File: config.mk
export PLATFORM = asap7
export DESIGN_NAME = fwd_hazard_ctrl_flat
export DESIGN_NICKNAME = d
export VERILOG_FILES = /design/src/rtl/fwd_pkg.sv /design/src/rtl/fwd_hazard_ctrl_if.sv /design/src/rtl/fwd_src_sel.sv /design/src/rtl/fwd_hazard_ctrl.sv /design/src/flat_wrapper.sv
export SDC_FILE = /design/constraint.sdc
export NUM_CORES = 1
export LEC_CHECK = 0
export BUFFER_PORTS_ARGS = -buffer_cell BUFx2_ASAP7_75t_R
export CORE_UTILIZATION = 37
export CORNER = TC
export CTS_CLUSTER_DIAMETER = 40
export DETAILED_ROUTE_END_ITERATION = 6
export HOLD_SLACK_MARGIN = 5.0
export PLACE_DENSITY = 0.79
export SLEW_MARGIN = 10
export SYNTH_ARGS = -nofsm -noshare
export SYNTH_HDL_FRONTEND = slang
export SYNTH_SLANG_ARGS = --single-unit
File: constraint.sdc
# times in ps, capacitances in fF
create_clock -name clk -period 250 [get_ports clk]
set_input_delay 25 -clock clk [delete_from_list [all_inputs] [get_ports clk]]
set_output_delay 25 -clock clk [all_outputs]
set_load 3 [all_outputs]
File: src/rtl/fwd_pkg.sv
// fwd_pkg: shared types and defaults for the forwarding / hazard unit.
//   fwd_sel_t      - per-operand bypass select (00 regfile, 01 WB, 10 MEM, 11 history)
//   DEF_REG_ADDR_W - default register index width
package fwd_pkg;

  localparam int DEF_REG_ADDR_W = 5;

  typedef enum logic [1:0] {
    FWD_RF   = 2'b00,
    FWD_WB   = 2'b01,
    FWD_MEM  = 2'b10,
    FWD_HIST = 2'b11
  } fwd_sel_t;

endpackage

File: src/rtl/fwd_hazard_ctrl_if.sv
// fwd_hazard_ctrl_if: pipeline-side bundle for the forwarding / hazard unit.
//   master - the pipeline: drives ID/EX/MEM/WB state and mc_start, reads the
//            bypass selects, history data and stall/bubble controls.
//   slave  - the hazard unit itself (directions mirrored).
interface fwd_hazard_ctrl_if
  import fwd_pkg::*;
#(
  parameter int XLEN       = 32,
  parameter int REG_ADDR_W = DEF_REG_ADDR_W,
  parameter int NUM_SRC    = 2
);

  logic [NUM_SRC*REG_ADDR_W-1:0] rs_ex;
  logic [NUM_SRC*REG_ADDR_W-1:0] rs_id;
  logic [NUM_SRC-1:0]            rs_id_used;
  logic                          mc_id;
  logic [REG_ADDR_W-1:0]         rd_ex;
  logic                          reg_write_ex;
  logic                          mem_read_ex;
  logic [REG_ADDR_W-1:0]         rd_mem;
  logic                          reg_write_mem;
  logic [REG_ADDR_W-1:0]         rd_wb;
  logic                          reg_write_wb;
  logic [XLEN-1:0]               wb_data;
  logic                          mc_start;
  logic [REG_ADDR_W-1:0]         mc_rd;
  logic [2*NUM_SRC-1:0]          fwd_sel;
  logic [XLEN-1:0]               hist_data;
  logic                          stall_id;
  logic                          flush_ex;
  logic                          mc_busy;
  logic                          mc_err;

  modport master (
    output rs_ex, rs_id, rs_id_used, mc_id, rd_ex, reg_write_ex, mem_read_ex,
           rd_mem, reg_write_mem, rd_wb, reg_write_wb, wb_data, mc_start, mc_rd,
    input  fwd_sel, hist_data, stall_id, flush_ex, mc_busy, mc_err
  );

  modport slave (
    input  rs_ex, rs_id, rs_id_used, mc_id, rd_ex, reg_write_ex, mem_read_ex,
           rd_mem, reg_write_mem, rd_wb, reg_write_wb, wb_data, mc_start, mc_rd,
    output fwd_sel, hist_data, stall_id, flush_ex, mc_busy, mc_err
  );

endinterface

File: src/rtl/fwd_src_sel.sv
// fwd_src_sel: combinational bypass select for one source operand.
// Priority MEM > WB > history > regfile; x0 never forwards.
//   rs          - source register of this operand in EX
//   rd_*/we_*   - destination and write enable of MEM, WB and history stages
//   sel         - resulting fwd_sel_t
module fwd_src_sel
  import fwd_pkg::*;
#(
  parameter int REG_ADDR_W = DEF_REG_ADDR_W
) (
  input  logic [REG_ADDR_W-1:0] rs,
  input  logic [REG_ADDR_W-1:0] rd_mem,
  input  logic                  we_mem,
  input  logic [REG_ADDR_W-1:0] rd_wb,
  input  logic                  we_wb,
  input  logic [REG_ADDR_W-1:0] hist_rd,
  input  logic                  hist_valid,
  output fwd_sel_t              sel
);

  always_comb begin
    sel = FWD_RF;
    if (we_mem && rd_mem != '0 && rd_mem == rs)
      sel = FWD_MEM;
    else if (we_wb && rd_wb != '0 && rd_wb == rs)
      sel = FWD_WB;
    else if (hist_valid && hist_rd != '0 && hist_rd == rs)
      sel = FWD_HIST;
  end

endmodule

File: src/rtl/fwd_hazard_ctrl.sv
// fwd_hazard_ctrl: operand forwarding and hazard control between the ID/EX
// pipeline registers and the EX operand muxes.
//   clk, rst_n - core clock, asynchronous active-low reset
//   bus        - fwd_hazard_ctrl_if.slave: EX/MEM/WB destinations and write
//                enables, ID/EX sources, WB data, multicycle start; returns
//                fwd_sel, hist_data, stall_id, flush_ex, mc_busy, mc_err.
// Build option FWD_WB_HIST_EN: when defined, a one-cycle post-WB history
// bypass is built (fwd_sel may be 11). When undefined the regfile must be
// write-through, fwd_sel never selects history and hist_data is 0.
module fwd_hazard_ctrl
  import fwd_pkg::*;
#(
  parameter int XLEN       = 32,
  parameter int REG_ADDR_W = DEF_REG_ADDR_W,
  parameter int NUM_SRC    = 2,
  parameter int LOAD_STALL = 1,
  parameter int MC_LAT     = 4
) (
  input logic              clk,
  input logic              rst_n,
  fwd_hazard_ctrl_if.slave bus
);

  localparam int LD_W = $clog2(LOAD_STALL + 1);
  localparam int MC_W = $clog2(MC_LAT + 1);

  logic                  hist_valid;
  logic [REG_ADDR_W-1:0] hist_rd;
  fwd_sel_t              sel_raw [NUM_SRC];
  logic [2*NUM_SRC-1:0]  fwd_sel_c;

  logic [LD_W-1:0]       ld_cnt;
  logic [MC_W-1:0]       mc_cnt;
  logic                  mc_busy_q;
  logic [REG_ADDR_W-1:0] mc_rd_q;
  logic                  mc_err_q;

  logic                  ld_match;
  logic                  mc_match;
  logic                  ld_hit;
  logic                  stall;

`ifdef FWD_WB_HIST_EN
  logic [XLEN-1:0] hist_data_q;

  // Catches a WB write the regfile has not yet made visible; lives one cycle.
  always_ff @(posedge clk or negedge rst_n) begin
    if (!rst_n) begin
      hist_valid  <= 1'b0;
      hist_rd     <= '0;
      hist_data_q <= '0;
    end else if (bus.reg_write_wb && bus.rd_wb != '0) begin
      hist_valid  <= 1'b1;
      hist_rd     <= bus.rd_wb;
      hist_data_q <= bus.wb_data;
    end else begin
      hist_valid  <= 1'b0;
    end
  end

  assign bus.hist_data = hist_data_q;
`else
  logic unused_wb_data;

  assign hist_valid     = 1'b0;
  assign hist_rd        = '0;
  assign bus.hist_data  = '0;
  assign unused_wb_data = ^bus.wb_data;
`endif

  for (genvar i = 0; i < NUM_SRC; i++) begin : g_src
    fwd_src_sel #(.REG_ADDR_W(REG_ADDR_W)) u_sel (
      .rs         (bus.rs_ex[i*REG_ADDR_W +: REG_ADDR_W]),
      .rd_mem     (bus.rd_mem),
      .we_mem     (bus.reg_write_mem),
      .rd_wb      (bus.rd_wb),
      .we_wb      (bus.reg_write_wb),
      .hist_rd    (hist_rd),
      .hist_valid (hist_valid),
      .sel        (sel_raw[i])
    );
  end

  // Selects are forced to regfile while reset is held so the EX muxes see a
  // clean state immediately, not at the next edge.
  always_comb begin
    fwd_sel_c = '0;
    for (int i = 0; i < NUM_SRC; i++) begin
      if (rst_n)
        fwd_sel_c[2*i +: 2] = sel_raw[i];
    end
  end

  assign bus.fwd_sel = fwd_sel_c;

  // Dependency of any used ID source on the EX load or the pending mc result.
  always_comb begin
    ld_match = 1'b0;
    mc_match = 1'b0;
    for (int i = 0; i < NUM_SRC; i++) begin
      if (bus.rs_id_used[i] && bus.rs_id[i*REG_ADDR_W +: REG_ADDR_W] == bus.rd_ex)
        ld_match = 1'b1;
      if (bus.rs_id_used[i] && bus.rs_id[i*REG_ADDR_W +: REG_ADDR_W] == mc_rd_q)
        mc_match = 1'b1;
    end
  end

  assign ld_hit = bus.mem_read_ex && bus.reg_write_ex && (bus.rd_ex != '0) && ld_match;

  assign stall = rst_n && ((ld_cnt != '0) || ld_hit ||
                           (mc_busy_q && mc_rd_q != '0 && mc_match) ||
                           (mc_busy_q && bus.mc_id));

  // The cycle of the hit is the first bubble, so the counter covers the
  // remaining LOAD_STALL-1. The mc counter runs MC_LAT busy cycles; a start
  // while busy is dropped and only flags mc_err.
  always_ff @(posedge clk or negedge rst_n) begin
    if (!rst_n) begin
      ld_cnt    <= '0;
      mc_cnt    <= '0;
      mc_busy_q <= 1'b0;
      mc_rd_q   <= '0;
      mc_err_q  <= 1'b0;
    end else begin
      if (ld_cnt != '0)
        ld_cnt <= ld_cnt - LD_W'(1);
      else if (ld_hit)
        ld_cnt <= LD_W'(LOAD_STALL - 1);

      if (mc_busy_q) begin
        if (mc_cnt == MC_W'(1)) begin
          mc_busy_q <= 1'b0;
          mc_cnt    <= '0;
        end else begin
          mc_cnt    <= mc_cnt - MC_W'(1);
        end
        if (bus.mc_start)
          mc_err_q <= 1'b1;
      end else if (bus.mc_start) begin
        mc_busy_q <= 1'b1;
        mc_rd_q   <= bus.mc_rd;
        mc_cnt    <= MC_W'(MC_LAT);
      end
    end
  end

  assign bus.stall_id = stall;
  assign bus.flush_ex = stall;
  assign bus.mc_busy  = mc_busy_q;
  assign bus.mc_err   = mc_err_q;

endmodule

File: src/flat_wrapper.sv
// flat-port wrapper written by rule: the top's interface ports become plain ports
module fwd_hazard_ctrl_flat import fwd_pkg::*;
#(
  parameter int XLEN       = 32,
  parameter int REG_ADDR_W = DEF_REG_ADDR_W,
  parameter int NUM_SRC    = 2,
  parameter int LOAD_STALL = 1,
  parameter int MC_LAT     = 4
)
  (clk, rst_n, bus_rs_ex, bus_rs_id, bus_rs_id_used, bus_mc_id, bus_rd_ex, bus_reg_write_ex, bus_mem_read_ex, bus_rd_mem, bus_reg_write_mem, bus_rd_wb, bus_reg_write_wb, bus_wb_data, bus_mc_start, bus_mc_rd, bus_fwd_sel, bus_hist_data, bus_stall_id, bus_flush_ex, bus_mc_busy, bus_mc_err);
  fwd_hazard_ctrl_if #(.XLEN(XLEN), .REG_ADDR_W(REG_ADDR_W), .NUM_SRC(NUM_SRC)) bus_i ();
  input logic clk;
  input logic rst_n;
  input wire logic [$bits(bus_i.rs_ex)-1:0] bus_rs_ex;
  input wire logic [$bits(bus_i.rs_id)-1:0] bus_rs_id;
  input wire logic [$bits(bus_i.rs_id_used)-1:0] bus_rs_id_used;
  input wire logic [$bits(bus_i.mc_id)-1:0] bus_mc_id;
  input wire logic [$bits(bus_i.rd_ex)-1:0] bus_rd_ex;
  input wire logic [$bits(bus_i.reg_write_ex)-1:0] bus_reg_write_ex;
  input wire logic [$bits(bus_i.mem_read_ex)-1:0] bus_mem_read_ex;
  input wire logic [$bits(bus_i.rd_mem)-1:0] bus_rd_mem;
  input wire logic [$bits(bus_i.reg_write_mem)-1:0] bus_reg_write_mem;
  input wire logic [$bits(bus_i.rd_wb)-1:0] bus_rd_wb;
  input wire logic [$bits(bus_i.reg_write_wb)-1:0] bus_reg_write_wb;
  input wire logic [$bits(bus_i.wb_data)-1:0] bus_wb_data;
  input wire logic [$bits(bus_i.mc_start)-1:0] bus_mc_start;
  input wire logic [$bits(bus_i.mc_rd)-1:0] bus_mc_rd;
  output wire logic [$bits(bus_i.fwd_sel)-1:0] bus_fwd_sel;
  output wire logic [$bits(bus_i.hist_data)-1:0] bus_hist_data;
  output wire logic [$bits(bus_i.stall_id)-1:0] bus_stall_id;
  output wire logic [$bits(bus_i.flush_ex)-1:0] bus_flush_ex;
  output wire logic [$bits(bus_i.mc_busy)-1:0] bus_mc_busy;
  output wire logic [$bits(bus_i.mc_err)-1:0] bus_mc_err;
  assign bus_i.rs_ex = bus_rs_ex;
  assign bus_i.rs_id = bus_rs_id;
  assign bus_i.rs_id_used = bus_rs_id_used;
  assign bus_i.mc_id = bus_mc_id;
  assign bus_i.rd_ex = bus_rd_ex;
  assign bus_i.reg_write_ex = bus_reg_write_ex;
  assign bus_i.mem_read_ex = bus_mem_read_ex;
  assign bus_i.rd_mem = bus_rd_mem;
  assign bus_i.reg_write_mem = bus_reg_write_mem;
  assign bus_i.rd_wb = bus_rd_wb;
  assign bus_i.reg_write_wb = bus_reg_write_wb;
  assign bus_i.wb_data = bus_wb_data;
  assign bus_i.mc_start = bus_mc_start;
  assign bus_i.mc_rd = bus_mc_rd;
  assign bus_fwd_sel = bus_i.fwd_sel;
  assign bus_hist_data = bus_i.hist_data;
  assign bus_stall_id = bus_i.stall_id;
  assign bus_flush_ex = bus_i.flush_ex;
  assign bus_mc_busy = bus_i.mc_busy;
  assign bus_mc_err = bus_i.mc_err;
  fwd_hazard_ctrl #(.XLEN(XLEN), .REG_ADDR_W(REG_ADDR_W), .NUM_SRC(NUM_SRC), .LOAD_STALL(LOAD_STALL), .MC_LAT(MC_LAT)) u_core (.clk(clk), .rst_n(rst_n), .bus(bus_i));
endmodule
==> Word-level counts from Yosys, hierarchy flattened <==
Cells that the tools add are included.
{ "word_totals": {"reg_bits": 11, "in_bits": 82, "output_inout_bits": 40, "elab_cells": 61} }
{ "op_classes": {"add_sub_neg": 2, "eq_ne": 9, "n_mux": 17, "bitwise_logic": 1, "reduce_logical": 27} }
{ "op_table": {"columns": ["op", "count"], "rows": [
  ["5-bit equality test", 8],
  ["5-bit nonzero test", 4],
  ["1-bit logical AND", 17],
  ["1-bit two-way mux", 10],
  ["3-bit two-way mux", 3],
  ["2-bit two-way mux", 4],
  ["2-bit AND reduction", 2],
  ["3-bit by 1-bit equality test with 1-bit output (second input constant)", 1],
  ["1-bit logical OR", 3],
  ["3-bit by 1-bit subtractor with 3-bit output (second input constant)", 1],
  ["2-bit nonzero test", 1],
  ["1-bit inverter", 1],
  ["1-bit subtractor (second input constant)", 1]
]} }

==> Logic depth before layout (Yosys ltp) <==
Gate-level depths: netlist (run 1).
{ "depth": {"depth_word": 9, "ltp_mapped": 6, "ltp_nobuf": 5} }

==> Modules after synthesis <==
A second synthesis (run 1) with hierarchy kept.
{ "unflattened": {"cells_unflattened": 185, "area_unflattened_um2": 22.584} }
{ "by_module_without_submodules": {"columns": ["mod", "instances", "cells_per_inst", "area_per_inst_um2", "seq_area_each_um2"], "rows": [
  ["fwd_hazard_ctrl", 1, 119, 14.041, 3.791],
  ["fwd_src_sel", 2, 33, 4.272, 0.000]
]} }

==> Least setup slack after synthesis (run 1) <==
No wires, ideal clock.
{ "synth_timing": {"path_type": "register -> output", "from": "register u_core.mc_rd_q[3]", "to": "output port bus_stall_id", "arrival_time_ps": 239.5, "required_time_ps": 225.0, "path_slack_ps": -14.5, "path_stages_with_launch": 7, "n_path_buf": 1, "path_cell_list": "DFFASRHQNx1 -> XOR2x2 -> AND4x1 -> AO32x1 -> AO32x1 -> AO21x2 -> BUFx2"} }
{ "synth_between": {"elab_chain_len": 8, "word_cells_on_any_way": 12} }
{ "synth_rtl": {"columns": ["item", "line", "source"], "rows": [
  ["from (decl)", "fwd_hazard_ctrl.sv:35", "logic [REG_ADDR_W-1:0] mc_rd_q;"],
  ["from (signal assigned)", "fwd_hazard_ctrl.sv:141", "mc_rd_q <= bus.mc_rd;"],
  ["5-bit equality test", "fwd_hazard_ctrl.sv:103", "if (bus.rs_id_used[i] && bus.rs_id[i*REG_ADDR_W +: REG_ADDR_W] == mc_rd_q)"],
  ["1-bit logical AND", "fwd_hazard_ctrl.sv:103", null],
  ["1-bit two-way mux (2 in a row)", "fwd_hazard_ctrl.sv:103", null],
  ["1-bit logical AND *", "fwd_hazard_ctrl.sv:111", "(mc_busy_q && mc_rd_q != '0 && mc_match) ||"],
  ["1-bit logical OR *", "fwd_hazard_ctrl.sv:110", "assign stall = rst_n && ((ld_cnt != '0) || ld_hit ||"],
  ["1-bit logical OR *", "fwd_hazard_ctrl.sv:111", null],
  ["1-bit logical AND *", "fwd_hazard_ctrl.sv:110", null],
  ["to (decl)", "flat_wrapper.sv:30", "output wire logic [$bits(bus_i.stall_id)-1:0] bus_stall_id;"]
]} }
Every way passes the cells marked *; elsewhere a longest branch is shown, timed or not.

==> Worst setup path in the final report (run 1) <==
{ "layout_timing": {"from": "register u_core.mc_rd_q[4]", "to": "output port bus_flush_ex"} }
{ "layout_between": {"elab_chain_len": 8, "word_cells_on_any_way": 12} }
{ "layout_rtl": {"columns": ["item", "line", "source"], "rows": [
  ["5-bit equality test", "fwd_hazard_ctrl.sv:103", null],
  ["1-bit logical AND", "fwd_hazard_ctrl.sv:103", null],
  ["1-bit two-way mux (2 in a row)", "fwd_hazard_ctrl.sv:103", null],
  ["1-bit logical AND *", "fwd_hazard_ctrl.sv:111", null],
  ["1-bit logical OR *", "fwd_hazard_ctrl.sv:110", null],
  ["1-bit logical OR *", "fwd_hazard_ctrl.sv:111", null],
  ["1-bit logical AND *", "fwd_hazard_ctrl.sv:110", null],
  ["to (decl)", "flat_wrapper.sv:31", "output wire logic [$bits(bus_i.flush_ex)-1:0] bus_flush_ex;"]
]} }
Marks and branches as above.

==> impl_metrics.env, run 1 <==
export IMPL_status="complete, but fails checks"
export IMPL_cpMostUsedCell="AO32x1"
export IMPL_syn_inst=144
export IMPL_synthesis_area_sq_um=18.2
export IMPL_cts_inserted_buffers=3
export IMPL_n_antenna_cell=0
export IMPL_critical_path_endpoint_type="primary output"
export IMPL_area_growth_pct=37.8
export IMPL_avgSynthCellArea_sq_um=0.126
export IMPL_io_pins=122
export IMPL_yosysTopAreaCellShare=0.265
export IMPL_avgViaCountPerCell=5.27
export IMPL_maxClockFrequency_mhz=3280
export IMPL_ir_worst_vdd_mv=3.01
export IMPL_final_common_cell="BUFx2"
export IMPL_yosysUniqueCellTypes=22
export IMPL_rr_endpoint="u_core.mc_rd_q[1]"
export IMPL_setup_tns_final_ps=-109
export IMPL_ant_nets=0
export IMPL_grt_overflow_total=0
export IMPL_fin_crit_sh=1.22
export IMPL_drc=0
export IMPL_cpPeakStageDelay_ps=75
export IMPL_start_util=0.387
export IMPL_hold_violations=0
export IMPL_reg2reg_slack_ps=54
export IMPL_worstSetupStartpointType="register"
export IMPL_crit_buf_inv=1
export IMPL_p_per_area_nw_per_um2=14300
export IMPL_nets=311
export IMPL_die_w_um=9.01
export IMPL_min_to="u_core.mc_rd_q[3]"
export IMPL_worstSkewPairLatency_ps=40
export IMPL_vias=1465
export IMPL_wl_m4_um=69
export IMPL_routed_wl_m3_um=168
export IMPL_synthTopCellsByArea="XNOR2x2 26%, DFFASRHQNx1 21%, BUFx2 13%"
export IMPL_dieHeight_um=9.01
export IMPL_drt_pass1_iterations=3
export IMPL_first_iter_violations=20
export IMPL_hold_depth=2
export IMPL_dieArea_sq_um=81.2
export IMPL_clock_sinks=10
export IMPL_clockBufferDepth=2
export IMPL_num_rows=25
export IMPL_gr_usage_all_layers=0.0606
export IMPL_critPathKind="reg2out"
export IMPL_seq_area_frac_synth=0.209
export IMPL_grt_pass1_vias=1521
export IMPL_period_needed_ps=305
export IMPL_max_cap_violations=0
export IMPL_cts_clk_slew_worst_paths_ps=20
export IMPL_drt_wl_total_um=405
export IMPL_skew_ps=2.62
export IMPL_slowest_stage="DFFASRHQNx1"
export IMPL_ys_warn_count=1
export IMPL_grt_pass1_wl_um=621
export IMPL_path_cells="XOR2x2, AND4x1, AO32x1, AO32x1, AO21x2, BUFx6f"
export IMPL_m2_length_um=119
export IMPL_reg2reg_depth=3
export IMPL_critical_path_peak_fanout=4
export IMPL_wl_per_cell_um=1.46
export IMPL_core_area_sq_um=47.0
export IMPL_h_tree_depth=1
export IMPL_path_delay_family="compound AO/OA/AOI/OAI gates"
export IMPL_hpwl_um=364
export IMPL_r2r_start="u_core.bus.mc_busy"
export IMPL_worst_pin_slew_ps=85.8
export IMPL_rsz0062_at_grt="true"
export IMPL_slew_headroom=0.732
export IMPL_gp_congestion=0.594
export IMPL_p_leak_nw=17.8
export IMPL_worstHoldStart="bus_mc_rd[3]"
export IMPL_tritoncts="done"
export IMPL_hold_path_class="in2reg"
export IMPL_synth_seq_cells=10
export IMPL_fin_util=0.533
export IMPL_fin_ws_ps=-54.7
export IMPL_synth_largest_area_cell="XNOR2x2"
export IMPL_required_ps=225
export IMPL_drive_gt1_frac=0.557
export IMPL_mostFrequentLayoutCells="64 x BUFx2, 32 x TIELOx1, 30 x XNOR2x2"
export IMPL_setup_viol=2
export IMPL_crit_arrival_ps=280
export IMPL_place_port_buffers=57
export IMPL_whs_ps=7.56
export IMPL_cts_root_buf="BUFx2"
export IMPL_violations="setup timing"
export IMPL_grt_max_degree=11
export IMPL_slew_violations=0
worst reg2reg max path, stage by stage (launching register included):
cell         delay [ps]
DFFASRHQNx1          67
BUFx3                29
NAND2x1              45
OA21x2               38
timing repair:
action	4_1_cts	5_1_grt
endpoints found under the hold margin	5	4
setup buffers	3	0
endpoints found under the setup margin	2	2
hold buffers	2	4
pin swaps	6	4
resized for setup	4	0
cells in the mapped netlist (all sizes together):
library cell  number
AND2               1
INV                7
AND4               9
OR3                1
AND3               6
OR4                1
XNOR2             30
AO21               6
AO32               2
AND5               4
BUF               33
TIELO              1
DFFASRHQN         10
OA21               7
OR5                2
OAI21              2
AOI21              2
NAND2              9
XOR2              10
TIEHI              1
where the power goes:
| group | internal [mW] | switching (mW) | total, mW |
|---|---|---|---|
| Combinational | 0.134 | 0.0791 | 0.213 |
| Sequential | 0.0787 | 0.0238 | 0.103 |
| Clock | 0.0255 | 0.0163 | 0.0419 |
| Total | 0.238 | 0.119 | 0.357 |
registers in the layout, indices dropped and copies added, names as in the netlist:
name	count
u_core.bus.mc_err	1
u_core.mc_rd_q	5
u_core.mc_cnt	3
u_core.bus.mc_busy	1
area by class of cell:
type | count | area (sq um)
fillers | 263 | 22.0
multi-input cells | 92 | 11.6
repair buffers | 73 | 5.67
flip-flops and latches | 10 | 3.79
tie cells | 42 | 1.84
well taps | 50 | 1.46
clock buffers | 4 | 0.394
inverters | 7 | 0.321
metrics by stage:
stage                     setup WS (ps)  cell area (sq um)  power (mW)  instances
after CTS                         -54.5               24.8       0.357        274
final                             -54.7               25.0       0.357        278
after floorplan                   -8.51               20.0       0.257        184
after global placement            -8.55               23.8       0.300        265
after detailed placement          -9.71               23.8       0.303        265
after global routing              -62.5               25.0       0.370        278
how the worst max path moves through the flow:
stage                       from           end  slack (ps)  cells past startpoint
3_3_place_gp   u_core.mc_rd_q[4]  bus_flush_ex          -9                      6
5_1_grt        u_core.mc_rd_q[4]  bus_flush_ex         -62                      6
3_5_place_dp   u_core.mc_rd_q[2]  bus_stall_id         -10                      6
6_report       u_core.mc_rd_q[4]  bus_flush_ex         -55                      6
2_1_floorplan  u_core.mc_rd_q[3]  bus_stall_id          -9                      6
4_1_cts        u_core.mc_rd_q[0]  bus_stall_id         -55                      6
kinds of logic after synthesis:
family,Yosys count,synth area share
other,2,0.00481
XOR/XNOR,40,0.353
buffers and inverters,40,0.150
AND/OR/NAND/NOR,33,0.176
flip-flops,10,0.209
AO/OA/AOI/OAI,19,0.107
layer usage:
metal  global-route usage  share of wire  up-vias
M3                  0.105           0.41      120
M7                      0              0        -
M5                 0.0387           0.12        0
M4                 0.0536           0.17       42
M6                      0              0        0
M2                  0.106           0.29      720
M1                      -              -      583
No activity file was read; power rests on OpenSTA's default activity.
==> run 2, diff against run 1 <==
CORE_UTILIZATION = 41   (was 37)
PLACE_DENSITY = 0.83   (was 0.79)
clock period = 317 ps   (was 250 ps; I/O delays follow)
==> impl_metrics.env, run 2 (same netlist as run 1, synthesis figures left out) <==
export IMPL_status="completed"
export IMPL_required_ps=285
export IMPL_cts_inserted_buffers=3
export IMPL_start_util=0.426
export IMPL_crit_arrival_ps=280
export IMPL_worst_pin_slew_ps=93.5
export IMPL_grt_pass1_wl_um=605
export IMPL_slew_headroom=0.708
export IMPL_dieArea_sq_um=75.0
export IMPL_pwr_share_clk=0.127
export IMPL_core_area_sq_um=42.7
export IMPL_setup_tns_final_ps=0
export IMPL_nets=299
export IMPL_largest_reg_flops=5
export IMPL_cts_root_buf="BUFx2"
export IMPL_avgViaCountPerCell=5.37
export IMPL_regMostFlops="u_core.mc_rd_q"
export IMPL_period_needed_ps=312
export IMPL_vias=1417
export IMPL_place_port_buffers=57
export IMPL_critPathKind="reg2out"
export IMPL_switching_power_mw=0.0900
export IMPL_io_pins=122
export IMPL_dpl_worst_slack_ps=44.5
export IMPL_grt_overflow_total=0
export IMPL_cts_clk_slew_worst_paths_ps=20
export IMPL_drc=0
export IMPL_seqPwrFrac=0.325
export IMPL_drive_gt1_frac=0.532
export IMPL_max_cap_violations=0
export IMPL_top_regs="u_core.mc_rd_q (5), u_core.mc_cnt (3)"
export IMPL_ir_worst_vdd_mv=2.24
export IMPL_first_iter_violations=22
export IMPL_m2_length_um=126
export IMPL_maxClockFrequency_mhz=3210
export IMPL_hold_path_class="in2async"
export IMPL_drt_pass1_iterations=2
export IMPL_critical_path_peak_fanout=5
export IMPL_die_w_um=8.66
export IMPL_tritoncts="done"
export IMPL_cpMostUsedCell="AO32x1"
export IMPL_hold_violations=0
export IMPL_dieHeight_um=8.66
export IMPL_rsz0062_at_grt="true"
export IMPL_setup_viol=0
export IMPL_h_tree_depth=1
export IMPL_fin_crit_sh=0.984
export IMPL_final_common_cell="BUFx2"
export IMPL_drt_wl_total_um=384
export IMPL_combPwrFrac=0.548
export IMPL_clock_sinks=10
export IMPL_n_antenna_cell=0
export IMPL_p_per_area_nw_per_um2=11000
export IMPL_gr_usage_all_layers=0.0622
export IMPL_grt_max_degree=17
export IMPL_cpPeakStageDelay_ps=80
export IMPL_wl_m4_um=58
export IMPL_crit_buf_inv=1
export IMPL_slowest_stage="DFFASRHQNx1"
export IMPL_ant_nets=0
export IMPL_area_growth_pct=31.1
export IMPL_num_rows=24
export IMPL_whs_ps=6.52
export IMPL_skew_ps=2.45
export IMPL_hpwl_um=344
export IMPL_wl_per_cell_um=1.45
export IMPL_routed_wl_m3_um=164
export IMPL_critical_path_endpoint_type="primary output"
export IMPL_reg2reg_depth=2
export IMPL_gp_congestion=0.528
export IMPL_slew_violations=0
export IMPL_path_cells="XOR2x2, AND4x1, AO32x1, AO32x1, AO21x2, BUFx3"
export IMPL_grt_pass1_vias=1419
export IMPL_worstSetupStartpointType="register"
export IMPL_clockBufferDepth=2
export IMPL_fin_ws_ps=5.14
export IMPL_intPower_mw=0.172
export IMPL_swShare=0.343
export IMPL_mostFrequentLayoutCells="59 x BUFx2, 32 x TIELOx1, 30 x XNOR2x2"
export IMPL_path_delay_family="compound AO/OA/AOI/OAI gates"
export IMPL_cp_depth=6
export IMPL_p_leak_nw=16.3
export IMPL_worstSkewPairLatency_ps=40
## run 2: cell count changes in the layout (fill, tap and decap cells not counted), sizes merged
cell	previous run	this run
BUF	77	65
## run 2: worst reg2reg max path, stage delays in order, from the launching register on
cell,delay [ps]
DFFASRHQNx1,81
NAND2x1,62
OA21x2,38
## run 2: area by class of cell
type / instances / area (sq um)
clock buffers: 4 / 0.394
fillers: 248 / 18.9
inverters: 7 / 0.321
multi-input cells: 92 / 11.6
flip-flops and latches: 10 / 3.79
well taps: 48 / 1.40
tie cells: 42 / 1.84
repair buffers: 61 / 4.52
## run 2: what timing repair did
action,CTS,global route
setup buffers,0,3
endpoints found under the setup margin,2,2
gates cloned,0,0
hold buffers,1,0
endpoints found under the hold margin,10,0
pin swaps,1,1
resized for setup,0,2
## run 2: routing by layer
layer	part of all wire	track usage
M5	0.089	0.0291
M2	0.33	0.119
M7	0	0
M6	0	0
M4	0.15	0.0501
M3	0.43	0.110
## run 2: worst paths after layout
kind                                    start                 to  slack [ps]
setup / recovery            u_core.mc_rd_q[3]       bus_flush_ex           5
hold / removal                          rst_n  u_core.bus.mc_err           7
setup reg to reg           u_core.bus.mc_busy  u_core.mc_rd_q[3]         119
hold reg to reg            u_core.bus.mc_busy   u_core.mc_cnt[1]          69
max in group asynchronous               rst_n   u_core.mc_cnt[0]         288
min in group clk                 bus_mc_rd[1]  u_core.mc_rd_q[1]          13
## run 2: power groups by stage
stage	registers [mW]	logic, mW	clock network, mW
2_1_floorplan	0.0838	0.117	0
3_3_place_gp	0.0870	0.133	0
3_5_place_dp	0.0872	0.134	0
4_1_cts	0.0864	0.135	0.0335
5_1_grt	0.0871	0.149	0.0348
6_report	0.0851	0.144	0.0334
## run 2: through the flow
step | util | cells | total power, mW | cell area (sq um)
2_1_floorplan | - | 184 | 0.201 | 19.9
3_3_place_gp | 0.541 | 256 | 0.220 | 23.1
3_5_place_dp | 0.541 | 256 | 0.221 | 23.1
4_1_cts | 0.552 | 261 | 0.255 | 23.5
5_1_grt | 0.558 | 264 | 0.271 | 23.8
6_report | 0.558 | 264 | 0.262 | 23.8
